[src/rtl/ifetch_unit_if.sv]
// Fetch-unit bus: ROM read port, decode handshake, redirect/halt controls and status.
// master = fetch unit side, slave = ROM/decode/execute environment side.
interface ifetch_unit_if;
  logic        rom_en;
  logic [31:0] rom_addr;
  logic [31:0] rom_dout;
  logic        ir_valid;
  logic        ir_ready;
  logic [31:0] ir_data;
  logic [31:0] ir_pc;
  logic        redirect;
  logic [31:0] redirect_pc;
  logic        halt;
  logic        misalign;
  logic [31:0] fetch_cnt;
  logic [31:0] stall_cnt;

  modport master (
    output rom_en, rom_addr, ir_valid, ir_data, ir_pc, misalign, fetch_cnt, stall_cnt,
    input  rom_dout, ir_ready, redirect, redirect_pc, halt
  );

  modport slave (
    input  rom_en, rom_addr, ir_valid, ir_data, ir_pc, misalign, fetch_cnt, stall_cnt,
    output rom_dout, ir_ready, redirect, redirect_pc, halt
  );
endinterface

[src/rtl/ifetch_unit.sv]
// Instruction fetch front-end for a sync-read ROM; optional perf counters under FETCH_PERF_EN.
// Latency: one cycle ROM_EN edge to IR_VALID; redirect target valid the next cycle.
// Backpressure: IR_READY=0 drops ROM_EN so the ROM holds its address and output word.
module ifetch_unit #(
  parameter logic [31:0] RESET_PC = 32'h0000_0000
) (
  input logic          CLK,
  input logic          RST,
  ifetch_unit_if.master bus
);

  logic [31:0] fetch_pc;
  logic [31:0] resp_pc;
  logic        resp_v;
  logic        misalign_q;
  logic        advance;
  logic        rom_en;
  logic [31:0] rom_addr;
  logic        ir_valid;

  // Slot frees when empty or when decode takes the word this cycle.
  assign advance  = !resp_v || bus.ir_ready;
  assign rom_addr = bus.redirect ? {bus.redirect_pc[31:2], 2'b00} : fetch_pc;
  assign rom_en   = !RST && (bus.redirect || (advance && !bus.halt));
  assign ir_valid = resp_v && !bus.redirect;

  assign bus.rom_en   = rom_en;
  assign bus.rom_addr = rom_addr;
  assign bus.ir_valid = ir_valid;
  assign bus.ir_data  = bus.rom_dout;
  assign bus.ir_pc    = resp_pc;
  assign bus.misalign = misalign_q;

  always_ff @(posedge CLK) begin
    if (RST) begin
      fetch_pc   <= RESET_PC;
      resp_v     <= 1'b0;
      resp_pc    <= 32'h0;
      misalign_q <= 1'b0;
    end else begin
      if (rom_en) begin
        resp_v   <= 1'b1;
        resp_pc  <= rom_addr;
        fetch_pc <= rom_addr + 32'd4;
      end else if (advance) begin
        resp_v <= 1'b0;
      end
      // Sticky until reset; the fetch itself uses the aligned address.
      if (bus.redirect && (bus.redirect_pc[1:0] != 2'b00)) begin
        misalign_q <= 1'b1;
      end
    end
  end

`ifdef FETCH_PERF_EN
  logic [31:0] fetch_cnt_q;
  logic [31:0] stall_cnt_q;

  always_ff @(posedge CLK) begin
    if (RST) begin
      fetch_cnt_q <= 32'h0;
      stall_cnt_q <= 32'h0;
    end else begin
      if (ir_valid && bus.ir_ready) begin
        fetch_cnt_q <= fetch_cnt_q + 32'd1;
      end
      if (ir_valid && !bus.ir_ready) begin
        stall_cnt_q <= stall_cnt_q + 32'd1;
      end
    end
  end

  assign bus.fetch_cnt = fetch_cnt_q;
  assign bus.stall_cnt = stall_cnt_q;
`else
  assign bus.fetch_cnt = 32'h0;
  assign bus.stall_cnt = 32'h0;
`endif

endmodule

[src/flat_wrapper.sv]
// flat-port wrapper written by rule: the top's interface ports become plain ports
module ifetch_unit_flat 
#(
  parameter logic [31:0] RESET_PC = 32'h0000_0000
)
  (CLK, RST, bus_rom_en, bus_rom_addr, bus_ir_valid, bus_ir_data, bus_ir_pc, bus_misalign, bus_fetch_cnt, bus_stall_cnt, bus_rom_dout, bus_ir_ready, bus_redirect, bus_redirect_pc, bus_halt);
  ifetch_unit_if bus_i ();
  input logic CLK;
  input logic RST;
  output wire logic [$bits(bus_i.rom_en)-1:0] bus_rom_en;
  output wire logic [$bits(bus_i.rom_addr)-1:0] bus_rom_addr;
  output wire logic [$bits(bus_i.ir_valid)-1:0] bus_ir_valid;
  output wire logic [$bits(bus_i.ir_data)-1:0] bus_ir_data;
  output wire logic [$bits(bus_i.ir_pc)-1:0] bus_ir_pc;
  output wire logic [$bits(bus_i.misalign)-1:0] bus_misalign;
  output wire logic [$bits(bus_i.fetch_cnt)-1:0] bus_fetch_cnt;
  output wire logic [$bits(bus_i.stall_cnt)-1:0] bus_stall_cnt;
  input wire logic [$bits(bus_i.rom_dout)-1:0] bus_rom_dout;
  input wire logic [$bits(bus_i.ir_ready)-1:0] bus_ir_ready;
  input wire logic [$bits(bus_i.redirect)-1:0] bus_redirect;
  input wire logic [$bits(bus_i.redirect_pc)-1:0] bus_redirect_pc;
  input wire logic [$bits(bus_i.halt)-1:0] bus_halt;
  assign bus_rom_en = bus_i.rom_en;
  assign bus_rom_addr = bus_i.rom_addr;
  assign bus_ir_valid = bus_i.ir_valid;
  assign bus_ir_data = bus_i.ir_data;
  assign bus_ir_pc = bus_i.ir_pc;
  assign bus_misalign = bus_i.misalign;
  assign bus_fetch_cnt = bus_i.fetch_cnt;
  assign bus_stall_cnt = bus_i.stall_cnt;
  assign bus_i.rom_dout = bus_rom_dout;
  assign bus_i.ir_ready = bus_ir_ready;
  assign bus_i.redirect = bus_redirect;
  assign bus_i.redirect_pc = bus_redirect_pc;
  assign bus_i.halt = bus_halt;
  ifetch_unit #(.RESET_PC(RESET_PC)) u_core (.CLK(CLK), .RST(RST), .bus(bus_i));
endmodule
[config.mk]
export PLATFORM = ihp-sg13g2
export DESIGN_NAME = ifetch_unit_flat
export DESIGN_NICKNAME = d
export VERILOG_FILES = /design/src/rtl/ifetch_unit_if.sv /design/src/rtl/ifetch_unit.sv /design/src/flat_wrapper.sv
export SDC_FILE = /design/constraint.sdc
export NUM_CORES = 1
export LEC_CHECK = 0
export ABC_AREA = 1
export ABC_CLOCK_PERIOD_IN_PS = 7200
export BUFFER_PORTS_ARGS = -buffer_cell sg13g2_buf_2
export CORE_MARGIN = 20
export CORE_UTILIZATION = 50
export DETAILED_ROUTE_END_ITERATION = 10
export HOLD_SLACK_MARGIN = 0.03
export MAX_ROUTING_LAYER = Metal4
export PLACE_DENSITY_LB_ADDON = 0.05
export SYNTH_ARGS = -nofsm -noshare
export SYNTH_HDL_FRONTEND = slang
export SYNTH_SLANG_ARGS = --single-unit
export TNS_END_PERCENT = 30
[constraint.sdc]
create_clock -name CLK -period 7.2 [get_ports CLK]
set_input_delay 1.08 -clock CLK [delete_from_list [all_inputs] [get_ports CLK]]
set_output_delay 1.08 -clock CLK [all_outputs]
set_load 0.02 [all_outputs]
==> results of run 1 <==
layer usage:
layer	GRT usage	up-vias	wire length, um	share of wire
Metal5	-	-	0	0
Metal4	0.00167	0	181	0.012
Metal3	0.144	45	7400	0.47
Metal2	0.206	1428	8010	0.51
Metal1	-	1784	-	-
cell usage in the layout, fill, tap and decap left out, types with 7 or more instances in the layout:
cell,count
buf_2,103
tielo,64
dfrbpq_1,64
tiehi,64
nand2_1,61
inv_1,58
o21ai_1,55
nor2_1,36
nand2b_1,32
a21oi_1,29
buf_1,26
buf_8,16
xnor2_1,12
nor3_1,7
a21o_1,7
worst max-delay path: cells and delay by family:
family,cells,cell delay [ns]
buffers and inverters,3,0.43
AND/OR/NAND/NOR,17,2.45
how the worst min path moves through the flow:
| stage | startpoint | to | slack (ns) | cells past startpoint |
|---|---|---|---|---|
| after global routing | u_core.bus.ir_pc[25] | u_core.bus.ir_pc[25] | 0.30 | 2 |
| after global placement | u_core.bus.ir_pc[0] | u_core.bus.ir_pc[0] | 0.27 | 2 |
| after CTS | u_core.bus.ir_pc[0] | u_core.bus.ir_pc[0] | 0.29 | 2 |
| after detailed placement | u_core.bus.ir_pc[0] | u_core.bus.ir_pc[0] | 0.28 | 2 |
| after floorplan | u_core.bus.ir_pc[0] | u_core.bus.ir_pc[0] | 0.26 | 2 |
| final | u_core.bus.ir_pc[24] | u_core.bus.ir_pc[24] | 0.28 | 2 |
where the power goes:
part | switching, W | internal, W
Sequential | 0.00000761 | 0.000510
Clock | 0.0000983 | 0.000167
Combinational | 0.0000834 | 0.0000391
Total | 0.000189 | 0.000716
state kept, by name (all words and copies together), names as in the netlist:
signal	flops
u_core.bus.ir_pc	32
u_core.fetch_pc	30
u_core.bus.misalign	1
u_core.resp_v	1
area by class of cell:
| class | instances | area share |
|---|---|---|
| Tie cell | 128 | 0.110 |
| Inverter | 60 | 0.0403 |
| Multi-Input combinational cell | 280 | 0.301 |
| Sequential cell | 64 | 0.370 |
| Timing Repair Buffer | 129 | 0.133 |
| Clock buffer | 17 | 0.0463 |
metrics by stage:
stage | total power, W | cell area [um^2] | util | hold slack [ns]
3_3_place_gp | 0.000642 | 8080 | 0.603 | 0.271
5_1_grt | 0.000944 | 8470 | 0.633 | 0.298
6_report | 0.000906 | 8470 | 0.633 | 0.285
4_1_cts | 0.000911 | 8470 | 0.633 | 0.286
3_5_place_dp | 0.000643 | 8080 | 0.603 | 0.277
2_1_floorplan | 0.000617 | 7910 | - | 0.260
logic make-up after synthesis:
logic type / Yosys count
compound gates: 94
buf+inv: 178
xor+xnor: 12
flops: 64
other cells: 2
simple gates: 173
mux: 1
==> reports/metrics.cfg, run 1 <==
[min_path]
min_path_type=register to register

[logic_synthesis]
synth_top_area_frac=0.448
synthTopCellsByArea=dfrbpq_1 (45%), buf_1 (12%), o21ai_1 (7.1%)
synth_area_um2=6990
yosysUniqueCellTypes=30
ys_seq_area_frac=0.448
synth_comb_area_leader=simple AND/OR/NAND/NOR gates
synth_ff_type=dfrbpq_1
synthMuxAreaShare=0.00260
synth_top_area_cell=dfrbpq_1
synthSimpleGateAreaFrac=0.210
avgSynthCellArea_um2=13.3
ys_top_cells_by_count=buf_1 (115), dfrbpq_1 (64), nand2_1 (61), inv_1 (58), o21ai_1 (55)
postSynthRegisterBits=64
yosys.area_share.xor_xnor=0.0249
synthCells=524
synth.most_common_cell=buf_1
synth_warnings=1
synth_compound_area_frac=0.127

[worst_setup_path]
startpoint_type=primary input
r2r_setup_slack_ns=4.46
crit_type=primary input to register
slowest_stage=nand4_1
required_ns=7.41
cp-startpoint=bus_redirect
rr_worst_depth=17
end_kind=register
cp_common_cell=nor3_2
cp_slowest_stage_delay_ns=0.29
crit_path_end=u_core.fetch_pc[30]
reg2reg_to=u_core.fetch_pc[30]
crit_arrival_ns=3.98
path_max_fanout=8
crit_chain=buf_2, buf_1, buf_1, nand2_1, nand2_2, nand2_2, nor3_2, nand4_1, nor3_2, nand4_1, nor3_2, nand4_1, nor3_2, nand4_1, nor3_2, nand2_2, nor2_2, nand2_1, nor2b_1, nor2b_2
reg2reg_from=u_core.fetch_pc[2]

[global_routing]
grt_max_degree=17
grt_pass1_wl_um=23700
antenna_found_initial=0
grt_use_total=0.120
grt_pass1_vias=3604
globalRoute.totalOverflow=0

[finish]
diodes=0
multi_input_area_um2=2550
instances_no_fill=678
seq_area_um2=3140
syn2layout_area_growth_pct=21.2
nets=749
num-fill-cells=769
drive_gt1_frac=0.204

[die]
io_pins=232
taps=0
initial_core_util=0.522
die_area_um2=25000
die_height_um=158
fp.coreArea_um2=13400
num_rows=30
die_w_um=158

[routing]
post-route-drc-count=0
drt_iter0_markers=130
routedWlPerCell_um=23.0
drt_wl_total_um=15600
first_pass_iters=4
ant_nets=0
via_per_inst=4.80
vias=3257

[timing]
finalMaxSlewViolations=0
worst_slew_pin_slew_ns=0.460
finalSetupViolations=0
drv_fanout=1
finalHoldViolations=0
max_freq_ghz=0.265
relSlewSlack=0.816
rsz0062_at_grt=false
period_minus_slack_ns=3.77
finalClockSkew_ns=0.00238
finalSetupTns_ns=0
worst_slack_ns=3.43
post-route-period-util=0.524

[clock_tree]
cts_root_buffer=buf_4
clk_latency_ns=0.33
htree_levels=4
cts_tree=done
numCtsBuffers=17
cts_hold_buf=0
cts_sinks=64
clk_pin_slew_ns=0.03
ctsResizeCount=0
cts_setup_buffers=0
cts_buffer_depth=2

[run]
cap_violations=0

[place]
place.gp.congestion=0.708
place_ws_ns=3.12
dp_hpwl_um=13000
io_buffers=103
dp_cells=661

[pwr]
vdd_drop_max_mv=2.57
leakage_nw=341
powerDensity_nw_per_um2=107

[run_status]
outcome=finished with violations
violations=max-fanout violations

No activity file was read; power rests on OpenSTA's default activity.
==> run 2: changes to the inputs <==
- ABC_CLOCK_PERIOD_IN_PS: 7200 -> 3400
- CORE_UTILIZATION: 50 -> 43
- clock period: 7.2 -> 3.4 ns (I/O delays scaled with it)
==> run 2 against run 1 <==
The run still ends with max-fanout violations unresolved. Combinational power increased by 110%. Worst setup slack got worse by 3.1 ns. Sequential power increased by 110%. Die area increased by 12%. Core utilization decreased by 9.8 points. Flip-flop and latch count unchanged. Critical path depth decreased by 2. Routed wire length increased by 1.4%. Sequential share of layout area about the same. Design area about the same. Via count increased by 0.28%.
==> reports/metrics.cfg, run 2 (synthesis results as in run 1) <==
[run_status]
outcome=finished with violations
violations=max-fanout violations

[pwr]
vdd_drop_max_mv=6.10  ; +140%
leakage_nw=489  ; +43%
powerDensity_nw_per_um2=226  ; +110%
power_w=0.00192  ; +110%

[routing]
first_pass_iters=4  ; unchanged
ant_nets=0  ; unchanged
post-route-drc-count=0  ; unchanged
vias=3266  ; +0.28%
drt_wl_total_um=15800  ; +1.4%
routedWlPerCell_um=23.3  ; +1.3%
via_per_inst=4.81  ; +0.13%
drt_iter0_markers=117  ; -10%

[finish]
final_util=0.534  ; -0.0983
diodes=0  ; unchanged
largest_register_ffs=32  ; unchanged
multi_input_area_um2=2550  ; unchanged
layout_commonest_cell=buf_2
instances_no_fill=679  ; +0.15%
syn2layout_area_growth_pct=21.3  ; about the same
nets=750  ; +0.13%
final_cell_mix=buf_2 (103), tielo (64), dfrbpq_1 (64), tiehi (64), nand2_1 (61)
num-fill-cells=985  ; +28%
drive_gt1_frac=0.203  ; -0.000300
seq_area_um2=3140  ; unchanged

[clock_tree]
cts_setup_buffers=0  ; unchanged
cts_sinks=64  ; unchanged
htree_levels=4  ; unchanged
ctsResizeCount=0  ; unchanged
cts_hold_buf=0  ; unchanged
cts_root_buffer=buf_4
cts_buffer_depth=2  ; unchanged
clk_latency_ns=0.33  ; about the same
clk_pin_slew_ns=0.03  ; about the same
numCtsBuffers=17  ; unchanged
cts_tree=done

[global_routing]
grt_pass1_vias=3654  ; +1.4%
antenna_found_initial=0  ; unchanged
grt_use_total=0.108  ; -0.0114
globalRoute.totalOverflow=0  ; unchanged
grt_max_degree=17  ; unchanged
grt_pass1_wl_um=24600  ; +4.0%

[timing]
max_freq_ghz=0.329
finalSetupViolations=0  ; unchanged
relSlewSlack=0.869  ; +0.0526
finalMaxSlewViolations=0  ; unchanged
timing.hold.ws_ns=0.280  ; -0.00442 ns
rsz0062_at_grt=false
finalHoldViolations=0  ; unchanged
finalSetupTns_ns=0  ; unchanged
finalClockSkew_ns=0.00288  ; +0.000502 ns
drv_fanout=1  ; unchanged
period_minus_slack_ns=3.04
worst_slew_pin_slew_ns=0.328  ; -0.132 ns
post-route-period-util=0.895

[worst_setup_path]
cp-startpoint=bus_redirect
r2r_setup_slack_ns=0.66  ; -3.80 ns
crit_arrival_ns=3.26  ; -0.72 ns
path_max_fanout=8  ; unchanged
crit_type=primary input to register
startpoint_type=primary input
cp_common_cell=nor3_2
slowest_stage=nand4_1
cp_slowest_stage_delay_ns=0.31  ; +0.02 ns
reg2reg_from=u_core.fetch_pc[2]
crit_chain=buf_2, buf_1, nand2_1, nor2b_2, nor3_2, nand4_1, nor3_2, nand4_1, nor3_2, nand4_1, nor3_2, nand4_1, nor3_2, nand2_2, nor2_2, nand2_1, nor2b_1, nor2b_2
end_kind=register
required_ns=3.61  ; -3.80 ns

[die]
die_area_um2=28100  ; +12%
die_w_um=168  ; +5.9%
taps=0  ; unchanged
fp.coreArea_um2=15900  ; +18%
initial_core_util=0.441  ; -0.0815
io_pins=232  ; unchanged
die_height_um=168  ; +5.9%
num_rows=33  ; +10%

[run]
cap_violations=0  ; unchanged

[place]
dp_hpwl_um=13200  ; +1.5%
dp_cells=662  ; +0.15%
io_buffers=103  ; unchanged
place.gp.congestion=0.694  ; -2.0%

[min_path]
hp-start=u_core.bus.ir_pc[0]
min_path_type=register to register

## run 2: cell types whose count changed in the layout (fill, tap and decap cells not counted)
cell	change
buf_1	+1
## run 2: area by class of cell
| type | instances | share of cell area |
|---|---|---|
| inverter | 60 | 0.0402 |
| clock buffer | 17 | 0.0462 |
| timing repair buffer | 130 | 0.133 |
| sequential | 64 | 0.370 |
| multi-input combinational | 280 | 0.301 |
| tie | 128 | 0.110 |
## run 2: worst max-delay path: cells and delay by family
| family | cells | cell delay [ns] |
|---|---|---|
| buffers and inverters | 2 | 0.29 |
| and+or+nand+nor | 16 | 2.44 |
## run 2: where the power goes
part,switching (W),total (W),internal (W)
clock network,0.000206,0.000560,0.000354
registers,0.0000162,0.00110,0.00108
logic,0.000176,0.000259,0.0000830
total,0.000398,0.00192,0.00152
## run 2: stage by stage
stage          worst slack [ns]  area [um^2]
3_3_place_gp              0.167         8090
5_1_grt                   0.139         8480
6_report                  0.356         8480
4_1_cts                   0.393         8480
3_5_place_dp             0.0665         8090
2_1_floorplan             0.649         7910
## run 2: worst paths after layout
path                               to  cells after the start
setup / recovery  u_core.fetch_pc[30]                     18
hold / removal    u_core.bus.ir_pc[0]                      2
setup reg to reg  u_core.fetch_pc[30]                     17
hold reg to reg   u_core.bus.ir_pc[0]                      2
## run 2: layer usage
layer | GRT usage | up-vias | routed length (um)
Metal2 | 0.188 | 1453 | 8300
Metal1 | - | 1784 | -
Metal5 | - | - | 0
Metal4 | 0.00130 | 0 | 99
Metal3 | 0.130 | 29 | 7410
==> run 3: changes to the inputs <==
- PLACE_DENSITY: not set -> 0.79
- PLACE_DENSITY_LB_ADDON: 0.05 -> not set
==> run 3 against run 2 <==
Final cell count grew 0.44%. Worst setup slack improved by 0.011 ns. The run still ends with max-fanout violations unresolved. Sequential share of layout area fell by 0.10 points. Count of clock-buffer cells in the layout did not move.
==> reports/metrics.cfg, run 3 (synthesis results as in run 1) <==
[global_routing]
grt_max_degree=17  ; unchanged
antenna_found_initial=0  ; unchanged
grt_pass1_wl_um=24500  ; -0.56%
grt_use_total=0.109  ; +0.000343
grt_pass1_vias=3528  ; -3.4%
globalRoute.totalOverflow=0  ; unchanged

[die]
fp.coreArea_um2=15900  ; unchanged
die_w_um=168  ; unchanged
num_rows=33  ; unchanged
io_pins=232  ; unchanged
taps=0  ; unchanged
die_height_um=168  ; unchanged
die_area_um2=28100  ; unchanged
initial_core_util=0.441  ; unchanged

[worst_setup_path]
startpoint_type=primary input
crit_arrival_ns=3.25  ; about the same
cp_common_cell=nor3_2
crit_type=primary input to register
required_ns=3.61  ; about the same
slowest_stage=nand4_1
crit_chain=buf_2, buf_1, nand2_1, nand2_2, nand2_2, nor3_2, nand4_1, nor3_2, nand4_1, buf_2, nor3_2, nand4_1, nor3_2, nand4_1, nor3_2, nand2_2, nor2_2, nand2_1, nor2b_1, nor2b_2
path_max_fanout=8  ; unchanged
cp_slowest_stage_delay_ns=0.25  ; -0.06 ns
end_kind=register

[timing]
finalMaxSlewViolations=0  ; unchanged
max_freq_ghz=0.330  ; +0.36%
finalSetupViolations=0  ; unchanged
post-route-period-util=0.892  ; -0.00324
relSlewSlack=0.876  ; +0.00685
finalHoldViolations=0  ; unchanged
worst_slew_pin_slew_ns=0.311  ; -0.0172 ns
drv_fanout=1  ; unchanged
period_minus_slack_ns=3.03  ; -0.0110 ns
rsz0062_at_grt=false
finalClockSkew_ns=0.00220  ; -0.000685 ns
worst_slack_ns=0.367  ; +0.0110 ns

[pwr]
leakage_nw=494  ; +1.0%
powerDensity_nw_per_um2=226  ; about the same
vdd_drop_max_mv=3.50  ; -43%

[clock_tree]
cts_hold_buf=0  ; unchanged
cts_tree=done
ctsResizeCount=0  ; unchanged
htree_levels=4  ; unchanged
numCtsBuffers=17  ; unchanged
cts_buffer_depth=2  ; unchanged
cts_root_buffer=buf_4
clk_pin_slew_ns=0.03  ; about the same
cts_sinks=64  ; unchanged
clk_latency_ns=0.33  ; about the same

[finish]
syn2layout_area_growth_pct=21.6
largest_register_ffs=32  ; unchanged
diodes=0  ; unchanged
drive_gt1_frac=0.204  ; +0.000572
nets=753  ; +0.40%
final_util=0.536  ; +0.00149
final_cell_mix=buf_2 (104), tielo (64), dfrbpq_1 (64), tiehi (64), nand2_1 (61)
layout_commonest_cell=buf_2
instances_no_fill=682  ; +0.44%

[routing]
via_per_inst=4.90  ; +2.0%
ant_nets=0  ; unchanged
first_pass_iters=4  ; unchanged
post-route-drc-count=0  ; unchanged
routedWlPerCell_um=23.7  ; +1.8%
vias=3345  ; +2.4%
drt_wl_total_um=16200  ; +2.2%
drt_iter0_markers=191  ; +63%

[min_path]
min_path_type=register to register

[run_status]
outcome=finished with violations
violations=max-fanout violations

[place]
place.gp.congestion=0.717  ; +3.3%
dp_cells=662  ; unchanged
place_ws_ns=-0.0276  ; -0.0942 ns
dp_hpwl_um=13500  ; +2.6%
io_buffers=103  ; unchanged

[run]
cap_violations=0  ; unchanged

==> run 3: cell count changes in the layout (fill, tap and decap cells not counted) <==
cell	change
buf_2	+1
buf_1	+2
==> run 3: worst paths after layout <==
check	cells after the start	end	startpoint	slack, ns
worst min register to register	2	u_core.bus.ir_pc[24]	u_core.bus.ir_pc[24]	0.29
worst max-delay path	20	u_core.fetch_pc[30]	bus_redirect	0.37
worst min-delay path	2	u_core.bus.ir_pc[24]	u_core.bus.ir_pc[24]	0.29
worst max register to register	18	u_core.fetch_pc[30]	u_core.fetch_pc[3]	0.72
==> run 3: what timing repair did <==
action	CTS	global route
setup endpoints to repair	0	2
hold endpoints to repair	0	0
setup buffers	0	3
==> run 3: layout make-up <==
type	count	area, um^2
clock buffer	17	392
fill	963	7360
inverter	60	341
multi-input combinational	280	2550
sequential	64	3140
tie	128	929
timing repair buffer	133	1150
==> run 3: power by group <==
group          switching [W]  internal, W
Sequential         0.0000164      0.00108
Combinational       0.000179    0.0000831
Clock               0.000209     0.000354
==> run 3: stage by stage <==
step	cell area [um^2]	power, W	hold slack, ns	setup TNS, ns
after floorplan	7910	0.00131	0.260	0
after global placement	8090	0.00136	0.272	0
after detailed placement	8090	0.00136	0.283	-0.0280
after CTS	8480	0.00193	0.294	0
after global routing	8500	0.00199	0.308	0
final	8500	0.00192	0.289	0
==> run 3: routing by layer <==
layer | routed length, um | global-route usage | vias to the layer above
Metal5 | 0 | - | -
Metal4 | 327 | 0.00130 | 0
Metal3 | 6950 | 0.119 | 65
Metal2 | 8880 | 0.202 | 1490
Metal1 | - | - | 1790
==> run 3: critical path: cells and delay by family <==
kind,cells,cell delay (ns)
buffers and inverters,3,0.42
AND/OR/NAND/NOR,17,2.31
